==> config.mk <==
export PLATFORM = asap7
export DESIGN_NAME = mult_div_seq_flat
export DESIGN_NICKNAME = d
export VERILOG_FILES = /design/src/rtl/mult_div_seq_if.sv /design/src/rtl/mult_div_seq.sv /design/src/flat_wrapper.sv
export SDC_FILE = /design/constraint.sdc
export NUM_CORES = 1
export LEC_CHECK = 0
export BUFFER_PORTS_ARGS = -buffer_cell BUFx2_ASAP7_75t_R
export CELL_PAD_IN_SITES_DETAIL_PLACEMENT = 0
export CELL_PAD_IN_SITES_GLOBAL_PLACEMENT = 2
export CORE_MARGIN = 1
export CORE_UTILIZATION = 39
export CORNER = TC
export CTS_CLUSTER_SIZE = 24
export DETAILED_ROUTE_END_ITERATION = 16
export PLACE_DENSITY = 0.85
export SLEW_MARGIN = 30
export SYNTH_ARGS = -nofsm -noshare
export SYNTH_HDL_FRONTEND = slang
export SYNTH_SLANG_ARGS = --single-unit
==> constraint.sdc <==
# times in ps, capacitances in fF
create_clock -name clk -period 840 [get_ports clk]
set_input_delay 168 -clock clk [delete_from_list [all_inputs] [get_ports clk]]
set_output_delay 168 -clock clk [all_outputs]
set_load 5 [all_outputs]
==> src/rtl/mult_div_seq_if.sv <==
// Handshake and operand/result bundle for the sequential multiply/divide unit.
interface mult_div_seq_if #(
  parameter int WIDTH = 32
);
  logic             start;
  logic             op;
  logic             is_signed;
  logic [WIDTH-1:0] a;
  logic [WIDTH-1:0] b;
  logic             busy;
  logic             done;
  logic [WIDTH-1:0] hi;
  logic [WIDTH-1:0] lo;
  logic             div_zero;

  modport master (
    output start, op, is_signed, a, b,
    input  busy, done, hi, lo, div_zero
  );

  modport slave (
    input  start, op, is_signed, a, b,
    output busy, done, hi, lo, div_zero
  );
endinterface

==> src/rtl/mult_div_seq.sv <==
// Sequential multiply/divide unit for the HI/LO path.
// Multiply: shift-add on operand magnitudes, one multiplier bit per cycle, LSB first.
// Divide: restoring division on magnitudes, one quotient bit per cycle, MSB first.
// Signs are applied in the FIX cycle; divide-by-zero skips CALC entirely.
module mult_div_seq #(
  parameter int WIDTH = 32
) (
  input logic            clk,
  input logic            reset,
  mult_div_seq_if.slave  bus
);

  localparam int CW = (WIDTH > 1) ? $clog2(WIDTH) : 1;
  localparam logic [CW-1:0]        CNT_LAST = CW'(WIDTH - 1);
  localparam logic [CW-1:0]        CNT_ONE  = CW'(1);
  localparam logic [WIDTH-1:0]     ONE_W    = WIDTH'(1);
  localparam logic [2*WIDTH-1:0]   ONE_2W   = (2*WIDTH)'(1);
  localparam logic [WIDTH-1:0]     ZERO_W   = {WIDTH{1'b0}};

  typedef enum logic [1:0] {
    IDLE = 2'd0,
    CALC = 2'd1,
    FIX  = 2'd2,
    DONE = 2'd3
  } state_t;

  // Two's-complement negate of a single-width value.
  function automatic logic [WIDTH-1:0] neg_w(input logic [WIDTH-1:0] x);
    return (~x) + ONE_W;
  endfunction

  // Two's-complement negate of a double-width value.
  function automatic logic [2*WIDTH-1:0] neg_2w(input logic [2*WIDTH-1:0] x);
    return (~x) + ONE_2W;
  endfunction

  // Magnitude of an operand; raw value in unsigned mode. MIN maps onto
  // itself, which read as unsigned is exactly its magnitude.
  function automatic logic [WIDTH-1:0] magnitude(input logic [WIDTH-1:0] x,
                                                 input logic sgn);
    return (sgn && x[WIDTH-1]) ? neg_w(x) : x;
  endfunction

  state_t             state;
  logic [CW-1:0]      count;
  logic               op_l;
  logic               sign_q;
  logic               sign_r;
  logic [WIDTH-1:0]   mag_a;
  logic [WIDTH-1:0]   mag_b;
  logic [2*WIDTH-1:0] acc;
  logic [WIDTH-1:0]   rem;
  logic [WIDTH-1:0]   quo;
  logic               busy;
  logic               done;
  logic [WIDTH-1:0]   hi;
  logic [WIDTH-1:0]   lo;
  logic               div_zero;

  logic [WIDTH:0]     add_src;
  logic [WIDTH:0]     mul_sum;
  logic [WIDTH:0]     div_shift;
  logic [WIDTH:0]     div_trial;
  logic [2*WIDTH-1:0] prod_fix;
  logic [WIDTH-1:0]   quo_fix;
  logic [WIDTH-1:0]   rem_fix;

  assign bus.busy     = busy;
  assign bus.done     = done;
  assign bus.hi       = hi;
  assign bus.lo       = lo;
  assign bus.div_zero = div_zero;

  // One iteration step of each algorithm plus the final sign correction.
  always_comb begin
    add_src   = {(WIDTH+1){1'b0}};
    if (acc[0]) begin
      add_src = {1'b0, mag_a};
    end else begin
      add_src = {(WIDTH+1){1'b0}};
    end
    mul_sum   = {1'b0, acc[2*WIDTH-1:WIDTH]} + add_src;
    div_shift = {rem, quo[WIDTH-1]};
    div_trial = div_shift - {1'b0, mag_b};
    prod_fix  = sign_q ? neg_2w(acc) : acc;
    quo_fix   = sign_q ? neg_w(quo) : quo;
    rem_fix   = sign_r ? neg_w(rem) : rem;
  end

  // Control FSM with registered handshake and result outputs.
  always_ff @(posedge clk) begin
    if (reset) begin
      state    <= IDLE;
      count    <= {CW{1'b0}};
      op_l     <= 1'b0;
      sign_q   <= 1'b0;
      sign_r   <= 1'b0;
      mag_a    <= ZERO_W;
      mag_b    <= ZERO_W;
      acc      <= {(2*WIDTH){1'b0}};
      rem      <= ZERO_W;
      quo      <= ZERO_W;
      busy     <= 1'b0;
      done     <= 1'b0;
      hi       <= ZERO_W;
      lo       <= ZERO_W;
      div_zero <= 1'b0;
    end else begin
      case (state)
        IDLE: begin
          if (bus.start) begin
            op_l     <= bus.op;
            sign_q   <= bus.is_signed & (bus.a[WIDTH-1] ^ bus.b[WIDTH-1]);
            sign_r   <= bus.is_signed & bus.a[WIDTH-1];
            mag_a    <= magnitude(bus.a, bus.is_signed);
            mag_b    <= magnitude(bus.b, bus.is_signed);
            acc      <= {ZERO_W, magnitude(bus.b, bus.is_signed)};
            rem      <= ZERO_W;
            quo      <= magnitude(bus.a, bus.is_signed);
            count    <= {CW{1'b0}};
            div_zero <= 1'b0;
            busy     <= 1'b1;
            if (bus.op && (bus.b == ZERO_W)) begin
              state <= DONE;
            end else begin
              state <= CALC;
            end
          end else begin
            state <= IDLE;
          end
        end
        CALC: begin
          if (op_l) begin
            // A negative trial means the divisor did not fit: restore.
            if (div_trial[WIDTH]) begin
              rem <= div_shift[WIDTH-1:0];
            end else begin
              rem <= div_trial[WIDTH-1:0];
            end
            quo <= {quo[WIDTH-2:0], ~div_trial[WIDTH]};
          end else begin
            acc <= {mul_sum, acc[WIDTH-1:1]};
          end
          if (count == CNT_LAST) begin
            count <= {CW{1'b0}};
            state <= FIX;
          end else begin
            count <= count + CNT_ONE;
          end
        end
        FIX: begin
          if (op_l) begin
            hi <= rem_fix;
            lo <= quo_fix;
          end else begin
            hi <= prod_fix[2*WIDTH-1:WIDTH];
            lo <= prod_fix[WIDTH-1:0];
          end
          done  <= 1'b1;
          state <= DONE;
        end
        DONE: begin
          // Arriving from FIX, done is already up. Arriving straight from
          // IDLE (divide by zero), spend one extra cycle raising it.
          if (!done) begin
            done     <= 1'b1;
            div_zero <= 1'b1;
          end else begin
            done  <= 1'b0;
            busy  <= 1'b0;
            state <= IDLE;
          end
        end
        default: begin
          state <= IDLE;
          busy  <= 1'b0;
          done  <= 1'b0;
        end
      endcase
    end
  end

endmodule

==> src/flat_wrapper.sv <==
// flat-port wrapper written by rule: the top's interface ports become plain ports
module mult_div_seq_flat 
#(
  parameter int WIDTH = 32
)
  (clk, reset, bus_start, bus_op, bus_is_signed, bus_a, bus_b, bus_busy, bus_done, bus_hi, bus_lo, bus_div_zero);
  mult_div_seq_if #(.WIDTH(WIDTH)) bus_i ();
  input logic clk;
  input logic reset;
  input wire logic [$bits(bus_i.start)-1:0] bus_start;
  input wire logic [$bits(bus_i.op)-1:0] bus_op;
  input wire logic [$bits(bus_i.is_signed)-1:0] bus_is_signed;
  input wire logic [$bits(bus_i.a)-1:0] bus_a;
  input wire logic [$bits(bus_i.b)-1:0] bus_b;
  output wire logic [$bits(bus_i.busy)-1:0] bus_busy;
  output wire logic [$bits(bus_i.done)-1:0] bus_done;
  output wire logic [$bits(bus_i.hi)-1:0] bus_hi;
  output wire logic [$bits(bus_i.lo)-1:0] bus_lo;
  output wire logic [$bits(bus_i.div_zero)-1:0] bus_div_zero;
  assign bus_i.start = bus_start;
  assign bus_i.op = bus_op;
  assign bus_i.is_signed = bus_is_signed;
  assign bus_i.a = bus_a;
  assign bus_i.b = bus_b;
  assign bus_busy = bus_i.busy;
  assign bus_done = bus_i.done;
  assign bus_hi = bus_i.hi;
  assign bus_lo = bus_i.lo;
  assign bus_div_zero = bus_i.div_zero;
  mult_div_seq #(.WIDTH(WIDTH)) u_core (.clk(clk), .reset(reset), .bus(bus_i));
endmodule
==> impl_metrics.json, run 1 <==
{
  "leakagePower_nw": 331,
  "std_cell_rows": 106,
  "wl_m4_um": 774,
  "cts_tree": "done",
  "drv_slew": 0,
  "synth_cell_types": 39,
  "fin_crit_sh_pct": 74.3,
  "post-cts-setup-buffer-count": 0,
  "grt-ovfl-total": 0,
  "gp_congestion": 0.590,
  "clock_path_buffers": 3,
  "drc_errors": 0,
  "grt_pass1_wl_um": 13200,
  "critPathKind": "flop to flop",
  "portBuffers": 135,
  "drive_gt1_share_pct": 41.4,
  "final_nets": 2696,
  "hold_depth": 1,
  "area.growth.synth_to_final_pct": 4.46,
  "status": "finished, final reports clean",
  "htreeDepth": 1,
  "avgSynthCellArea_sq_um": 0.122,
  "post_cts_resized": 0,
  "slew_headroom_pct": 25.4,
  "clk_latency_ps": 93,
  "hold_viol": 0,
  "tightest_slew_ps": 239,
  "seq_area_frac_synth_pct": 24.1,
  "die_area_sq_um": 953,
  "synthCells": 2656,
  "cts.root.buffer_cell": "BUFx8",
  "wl_m3_um": 4520,
  "drt_wl_total_um": 9010,
  "reg2regPathDepth": 12,
  "drt_iter0_drc": 626,
  "clk_pin_slew_ps": 17,
  "synthTopCellsByArea": "DFFHQNx1, XNOR2x2, OA211x2",
  "die_h_um": 30.9,
  "peakVddDrop_mv": 2.15,
  "start_util_pct": 39.4,
  "vias_per_cell": 8.57,
  "core_area_sq_um": 825,
  "die_w_um": 30.9,
  "power_density_nw_per_um2": 3080,
  "fin_skew_ps": 10.9,
  "cts_hold_buf": 0,
  "drv_cap": 0,
  "synthesis.area_sq_um": 325,
  "num_io_pins": 136,
  "num_antenna_cells": 0,
  "cp-start-kind": "flop",
  "yosysWarnings": 1,
  "grt_setup_unrepaired": "false",
  "tns_ps": 0,
  "synth_nets": 2727,
  "r2r_slack_ps": 216,
  "worst-path-max-fanout": 23,
  "netlist.area_leader.share_pct": 24.1,
  "wl_m2_um": 3540,
  "period_minus_slack_ps": 624,
  "setup_viol_count_final": 0,
  "hp-class": "flop to flop",
  "end_kind": "flop",
  "ant_nets": 0,
  "worstPathArrival_ps": 695,
  "fmax_mhz": 1600,
  "clock_sinks": 269,
  "grt_max_degree": 96,
  "grtUsageTotal_pct": 10.9,
  "hpwlAfterDp_um": 6820,
  "ys_seq_elements": 269,
  "cp_data_required_time_ps": 912,
  "dr.pass1.iters": 4,
  "cts_buffers": 19,
  "synth_top_area_cell": "DFFHQNx1",
  "grt_pass1_vias": 21982,
  "routed-via-count": 24876,
  "p_total_mw": 1.05,
  "wire_per_inst_um": 3.10
}
[registers in the layout, summed over array words and instances (netlist names), 2 cells and up]
register and flops:
u_core.mag_b 32, u_core.bus.lo 32, u_core.mag_a 32, u_core.rem 32, u_core.count 5, u_core.acc 64, u_core.state 2, u_core.bus.hi 32
u_core.quo 32
[through the flow]
stage          instance area, sq um  utilization (%)  hold WS, ps  setup WS (ps)  std cells
3_5_place_dp                    330             40.0         57.8            225       2864
4_1_cts                         338             40.9         59.0            225       2897
3_3_place_gp                    329             39.9         58.3            230       2860
6_report                        339             41.1         58.7            216       2903
5_1_grt                         339             41.1         59.3            195       2903
2_1_floorplan                   325                -         56.3            174       2656
[cell families (layout without fill, tap and decap cells)]
logic type	after synthesis	in the layout	share of synthesized area, %
simple gates	786	786	21.8
buf+inv	426	407	7.69
compound gates	806	806	28.5
xor+xnor	320	320	15.8
fa+ha+maj	49	49	2.02
flops	269	269	24.1
[worst max-delay path, stage by stage, from the launching register on]
cell and delay [ps]:
DFFHQNx1 54, INVx1 18, AND2x2 24, FAx1 26, MAJx2 38, MAJx2 31
AO32x1 43, AOI21x1 30, OR4x1 28, AND3x1 92, NOR2x1 125, OA211x2 69
AOI211x1 16
[layer usage]
layer / part of all wire (%) / GRT usage, % / vias up
M7: 0 / 0 / -
M6: 0 / 0 / 0
M5: 1.9 / 1.39 / 0
M4: 8.6 / 2.49 / 138
M3: 50 / 23.1 / 1312
M2: 39 / 25.6 / 14177
M1: - / - / 9249
[cell usage after synthesis]
cell,count
NOR2x1,95
AND4x1,41
AO211x2,1
NAND2x1,150
AO21x1,219
OA222x2,2
AND2x2,144
OR5x1,8
NOR3x1,2
AND3x1,94
OR2x2,74
BUFx2,217
OAI22x1,17
AND5x1,20
FAx1,2
XNOR2x2,271
OA31x2,3
AO22x1,11
DFFHQNx1,269
XNOR2x1,4
OAI21x1,44
AO31x2,3
AO221x1,26
OA211x2,171
NAND3x1,2
AO32x1,56
AOI221x1,1
OR4x1,30
AOI211x1,67
OR3x1,126
INVx2,1
AOI22x1,9
AOI21x1,50
AO222x2,3
MAJx2,47
INVx1,208
OA22x2,2
OA21x2,121
XOR2x2,45
[area by class of cell]
class / count / area [sq um]
Clock buffer: 26 / 6.75
Clock inverter: 7 / 0.889
Fill cell: 4054 / 486
Inverter: 209 / 9.20
Multi-Input combinational cell: 1961 / 222
Sequential cell: 269 / 78.5
Tap cell: 266 / 7.76
Timing Repair Buffer: 165 / 14.8
[final timing paths]
path / from / end
max: u_core.mag_b[0] / u_core.quo[0]
min: u_core.bus.hi[11] / u_core.bus.hi[11]
max reg2reg: u_core.mag_b[0] / u_core.quo[0]
min reg2reg: u_core.bus.hi[11] / u_core.bus.hi[11]
[power breakdown]
part	internal, mW	switching (mW)	total (mW)
registers	0.407	0.0401	0.447
clock network	0.172	0.154	0.326
logic	0.139	0.133	0.272
total	0.718	0.327	1.05
[cell usage in the layout (no fill, tap or decap), drive strengths merged, types with 2 or more instances in the layout]
cell | netlist | final
DFFHQN | 269 | 269
FA | 2 | 2
XOR2 | 45 | 45
NOR3 | 2 | 2
OR3 | 126 | 126
AND4 | 41 | 41
OA211 | 171 | 171
MAJ | 47 | 47
OA31 | 3 | 3
NAND2 | 150 | 150
AO32 | 56 | 56
NAND3 | 2 | 2
AO221 | 26 | 26
AOI211 | 67 | 67
AND2 | 144 | 144
OR5 | 8 | 8
OA22 | 2 | 2
AO222 | 3 | 3
BUF | 217 | 191
OR2 | 74 | 74
AOI21 | 50 | 50
AND5 | 20 | 20
OAI22 | 17 | 17
OAI21 | 44 | 44
OR4 | 30 | 30
XNOR2 | 275 | 275
AO22 | 11 | 11
NOR2 | 95 | 95
AO21 | 219 | 219
AOI22 | 9 | 9
OA222 | 2 | 2
INV | 209 | 215
AND3 | 94 | 94
OA21 | 121 | 121
AO31 | 3 | 3
No activity file was read; power rests on OpenSTA's default activity.
==> run 2, diff against run 1 <==
ABC_AREA = 1   (was not set)
PLACE_DENSITY = 0.87   (was 0.85)
clock period = 650 ps   (was 840 ps; I/O delays follow)
==> impl_metrics.json, run 2 <==
{
  "area.growth.synth_to_final_pct": 4.11,
  "num_antenna_cells": 0,
  "whs_ps": 54.4,
  "cts_hold_buf": 0,
  "critPathKind": "flop to flop",
  "grtUsageTotal_pct": 11.0,
  "wl_m2_um": 4210,
  "final_area_sq_um": 371,
  "worst-path-max-fanout": 23,
  "synthXorXnorAreaFrac_pct": 6.76,
  "drc_errors": 0,
  "p_int_mw": 1.52,
  "worstPathCellList": "XNOR2x2, NAND2x1, OR2x2, OR2x2, NOR2x1, OAI21x1, NAND2x1, XOR2x2, INVx2, AOI21x1, NAND2x1, AOI21x1",
  "ant_nets": 0,
  "peakVddDrop_mv": 2.48,
  "synth_ff_type": "DFFHQNx1",
  "synthAdderAreaFrac_pct": 0.115,
  "die_area_sq_um": 1040,
  "synthSimpleGateAreaFrac_pct": 26.4,
  "slew_headroom_pct": 29.7,
  "die_h_um": 32.2,
  "stdcell_count": 3461,
  "dr.pass1.iters": 4,
  "std_cell_rows": 111,
  "clock_path_buffers": 3,
  "tns_ps": 0,
  "drt_iter0_drc": 446,
  "placed_cells": 3428,
  "setup_viol_count_final": 0,
  "fmax_mhz": 2050,
  "cts_tree": "done",
  "synth_nets": 3261,
  "drt_wl_total_um": 9820,
  "reg2regPathDepth": 12,
  "synthCells": 3190,
  "post-cts-setup-buffer-count": 0,
  "placed_cell_area_sq_um": 362,
  "cp-start-kind": "flop",
  "combPwrFrac_pct": 53.5,
  "grt-ovfl-total": 0,
  "netlist.area_leader.share_pct": 22.0,
  "drv_slew": 0,
  "final_cell_mix": "AOI21x1, INVx1, AO21x1",
  "die_w_um": 32.2,
  "largest_reg_flops": 64,
  "tightest_slew_ps": 225,
  "post_cts_resized": 0,
  "wl_m3_um": 4760,
  "drv_cap": 0,
  "htreeDepth": 1,
  "power_frac_clock_pct": 16.6,
  "drive_gt1_share_pct": 24.3,
  "fin_skew_ps": 12.7,
  "cp_data_required_time_ps": 719,
  "avgSynthCellArea_sq_um": 0.112,
  "status": "finished, final reports clean",
  "synth_compound_area_share_pct": 35.6,
  "hpwlAfterDp_um": 7660,
  "hold_viol": 0,
  "seq_area_frac_synth_pct": 22.0,
  "final_common_cell": "AOI21x1",
  "yosysWarnings": 1,
  "vias_per_cell": 7.92,
  "end_kind": "flop",
  "power.switching_mw": 1.20,
  "final_nets": 3242,
  "grt_max_degree": 73,
  "seqPwrFrac_pct": 29.9,
  "grt_pass1_wl_um": 14300,
  "wl_m4_um": 684,
  "power_density_nw_per_um2": 7330,
  "grt_pass1_vias": 24045,
  "routed-via-count": 27420,
  "leakagePower_nw": 341,
  "portBuffers": 135,
  "synthTopCellsByArea": "DFFHQNx1, AOI21x1, AO21x1",
  "async_flop_share_pct": 0,
  "slowest_stage": "DFFHQNx1",
  "synth_most_common_cell": "AOI21x1",
  "wire_per_inst_um": 2.84,
  "max_stage_delay_ps": 94,
  "cts_buffers": 18,
  "fin_crit_sh_pct": 75.2,
  "synthTopCellsByCount": "AOI21x1, INVx1, AO21x1",
  "start_util_pct": 39.4,
  "hold_depth": 1,
  "clock_sinks": 269,
  "worstPathArrival_ps": 557,
  "clk_latency_ps": 95,
  "num_io_pins": 136,
  "synth_top_area_cell": "DFFHQNx1",
  "hp-class": "flop to flop",
  "synth_comb_area_leader": "compound AO/OA/AOI/OAI gates",
  "cts.root.buffer_cell": "BUFx8",
  "synth_cell_types": 39,
  "clk_pin_slew_ps": 18,
  "regMostFlops": "u_core.acc",
  "p_total_mw": 2.72,
  "core_area_sq_um": 905,
  "switching_share_pct": 44.3,
  "grt_setup_unrepaired": "false",
  "gp_congestion": 0.601,
  "cp_common_cell": "NAND2x1",
  "synthesis.area_sq_um": 357,
  "ys_seq_elements": 269,
  "period_minus_slack_ps": 488
}
-- run 2: cell types whose count changed after synthesis, moves of 51 or more --
cell	delta
OA21x2	+106
AOI211x1	-54
OA211x2	-151
INVx1	+163
OR2x2	-51
AO21x1	+84
NAND2x1	+118
AO32x1	-54
XNOR2x2	-215
NOR2x1	+115
OAI21x1	+173
AOI21x1	+332
-- run 2: final timing paths --
kind / from / end / slack [ps]
hold reg to reg: u_core.mag_a[0] / u_core.mag_a[0] / 54
hold / removal: u_core.mag_a[0] / u_core.mag_a[0] / 54
setup reg to reg: u_core.rem[20] / u_core.rem[1] / 162
setup / recovery: u_core.rem[20] / u_core.rem[1] / 162
-- run 2: per-stage QoR --
step / worst slack, ps / util, %
global placement: 179 / 39.9
detailed placement: 175 / 40.1
finish: 162 / 41.0
global route: 142 / 41.0
floorplan: 240 / -
CTS: 168 / 41.0
-- run 2: cell families (layout without fill, tap and decap cells) --
logic type / after synthesis / after routing
AOI/OAI and AO/OA: 1178 / 1178
and+or+nand+nor: 1014 / 1014
buffers and inverters: 577 / 570
DFF: 269 / 269
xor gates and xnor gates: 150 / 150
adders and majority gates: 2 / 2
-- run 2: final cells by class --
cell class / count / area (sq um)
Timing Repair Buffer: 165 / 14.2
Multi-Input combinational cell: 2344 / 246
Fill cell: 4982 / 533
Clock buffer: 27 / 7.60
Clock inverter: 5 / 0.758
Inverter: 373 / 16.5
Sequential cell: 269 / 78.5
Tap cell: 278 / 8.11
-- run 2: routing by layer --
layer | up-vias | track usage [%] | share of wire, %
M3 | 1244 | 22.5 | 49
M6 | 0 | 0 | 0
M1 | 10624 | - | -
M4 | 112 | 1.78 | 7.0
M2 | 15440 | 27.6 | 43
M7 | - | 0 | 0
M5 | 0 | 1.27 | 1.6
-- run 2: worst max-delay path: cells and delay by family (launching register included) --
kind / cells / cell delay [ps]
AOI/OAI and AO/OA: 3 / 48
and+or+nand+nor: 6 / 118
xor gates and xnor gates: 2 / 142
DFF: 1 / 94
buffers and inverters: 1 / 52
-- run 2: power groups by stage --
stage	Combinational [mW]	Sequential, mW	Clock [mW]
2_1_floorplan	1.29	0.770	0
3_3_place_gp	1.44	0.830	0
3_5_place_dp	1.44	0.829	0
4_1_cts	1.44	0.812	0.455
5_1_grt	1.51	0.820	0.469
6_report	1.45	0.813	0.453
==> run 3, diff against run 2 <==
CORE_UTILIZATION = 36   (was 39)
PLACE_DENSITY = 0.85   (was 0.87)
clock period = 414 ps   (was 650 ps; I/O delays follow)
==> impl_metrics.json, run 3 (synthesized netlist as in run 2, its figures left out) <==
{
  "status": "finished with violations",
  "violations": "setup timing",
  "use_m2_pct": 26.4,
  "drt_wl_total_um": 10200,
  "drv_slew": 0,
  "die_h_um": 33.5,
  "power.switching_mw": 1.91,
  "max_stage_delay_ps": 80,
  "tightest_slew_ps": 216,
  "die_w_um": 33.5,
  "hpwlAfterDp_um": 7990,
  "busiest_layer": "M2",
  "power_density_nw_per_um2": 11300,
  "crit_start": "u_core.acc[0]",
  "cts_hold_buf": 0,
  "leakagePower_nw": 364,
  "grtUsagem3_pct": 21.9,
  "clk_pin_slew_ps": 20,
  "portBuffers": 135,
  "setup_ws_ps": -2.74,
  "num_io_pins": 136,
  "std_cell_rows": 116,
  "clock_sinks": 269,
  "rr_startpoint": "u_core.acc[0]",
  "start_util_pct": 36.2,
  "setup_viol_count_final": 1,
  "gp_congestion": 0.596,
  "grt_pass1_vias": 24516,
  "drv_cap": 0,
  "grt-ovfl-total": 0,
  "min-delay-start": "bus_a[17]",
  "period_minus_slack_ps": 417,
  "regMostFlops": "u_core.acc",
  "drc_errors": 0,
  "clk_latency_ps": 93,
  "area.growth.synth_to_final_pct": 7.28,
  "drt_iter0_drc": 520,
  "final_area_sq_um": 382,
  "worstPathArrival_ps": 488,
  "p_int_mw": 2.42,
  "final_common_cell": "AOI21x1",
  "fin_skew_ps": 10.2,
  "cp-start-kind": "flop",
  "worstPathCellList": "BUFx10, OR3x1, NAND2x1, NOR2x1, AND2x2, INVx1, NOR2x1, AND3x1, NAND2x1, NAND2x1, AOI21x1, NAND2x1, AOI21x1",
  "hold_viol": 0,
  "grt_use_m4_pct": 1.69,
  "cp_common_cell": "NAND2x1",
  "end_kind": "flop",
  "cts_tree": "done",
  "cts_buffers": 18,
  "dr.pass1.iters": 4,
  "worst-path-max-fanout": 37,
  "critPathKind": "flop to flop",
  "fin_crit_sh_pct": 101,
  "cts.root.buffer_cell": "BUFx8",
  "switching_share_pct": 44.0,
  "routed-via-count": 28116,
  "vias_per_cell": 7.81,
  "clock_path_buffers": 3,
  "grt_max_degree": 73,
  "fmax_mhz": 2400,
  "largest_reg_flops": 64,
  "grt_pass1_wl_um": 14800,
  "final_nets": 3368,
  "cp_data_required_time_ps": 485,
  "htreeDepth": 1,
  "core_area_sq_um": 984,
  "hp-class": "input pin to flop",
  "placed_cell_area_sq_um": 372,
  "num_antenna_cells": 0,
  "drive_gt1_share_pct": 27.4,
  "fillers": 5240,
  "ant_nets": 0,
  "combPwrFrac_pct": 54.7,
  "slowest_stage": "DFFHQNx2",
  "final_cell_mix": "AOI21x1, INVx1, AO21x1",
  "wire_per_inst_um": 2.83,
  "die_area_sq_um": 1120,
  "grt_setup_unrepaired": "true",
  "peakVddDrop_mv": 4.16,
  "grtUsageTotal_pct": 10.6,
  "slew_headroom_pct": 32.7,
  "final_util_pct": 38.9,
  "seqPwrFrac_pct": 28.7,
  "power_frac_clock_pct": 16.5
}
-- run 3: cell count changes in the layout (fill, tap and decap cells not counted), sizes merged --
cell,change
BUF,+126
-- run 3: through the flow --
step | power, mW | hold WS (ps) | TNS, ps | std cells | setup slack [ps]
2_1_floorplan | 3.24 | 52.3 | 0 | 3190 | 34.8
3_3_place_gp | 3.60 | 53.9 | 0 | 3554 | 5.48
3_5_place_dp | 3.61 | 54.9 | 0 | 3554 | 6.46
4_1_cts | 4.31 | 23.4 | 0 | 3586 | 4.18
5_1_grt | 4.46 | 24.7 | -32.0 | 3600 | -5.45
6_report | 4.33 | 28.8 | -2.74 | 3600 | -2.74
-- run 3: power groups by stage --
stage	sequential [mW]	clock (mW)	combinational [mW]
final	1.24	0.717	2.37
after CTS	1.24	0.719	2.34
after global routing	1.25	0.740	2.47
after detailed placement	1.27	0	2.34
after floorplan	1.21	0	2.03
after global placement	1.27	0	2.33
-- run 3: metal layers --
metal | vias up | wire length [um] | part of all wire, %
M7 | - | 0 | 0
M6 | 0 | 0 | 0
M5 | 0 | 159 | 1.6
M4 | 114 | 685 | 6.7
M3 | 1216 | 5000 | 49
M2 | 15912 | 4340 | 43
M1 | 10874 | - | -
-- run 3: repair_timing --
action,in CTS,in global routing
gates resized for setup,0,11
setup buffers,0,14
endpoints found under the setup margin,0,29
-- run 3: worst paths after layout --
| path | to | depth (start not counted) | slack (ps) |
|---|---|---|---|
| worst max-delay path | u_core.acc[59] | 13 | -3 |
| worst min-delay path | u_core.mag_a[17] | 3 | 29 |
| worst max register to register | u_core.acc[59] | 13 | -3 |
| worst min register to register | u_core.mag_a[0] | 1 | 55 |
-- run 3: cell type report --
cell class	count	area (sq um)	area share, %
clock buffers	27	7.73	2.02
clock inverters	5	0.656	0.172
inverters	373	16.5	4.30
multi-input cells	2344	246	64.3
flip-flops and latches	269	78.5	20.5
well taps	291	8.49	2.22
repair buffers	291	24.7	6.46
-- run 3: worst max-delay path: cells and delay by family (launching register included) --
family / cells / cell delay [ps]
buf+inv: 2 / 57
compound gates: 2 / 27
simple gates: 9 / 214
flops: 1 / 80
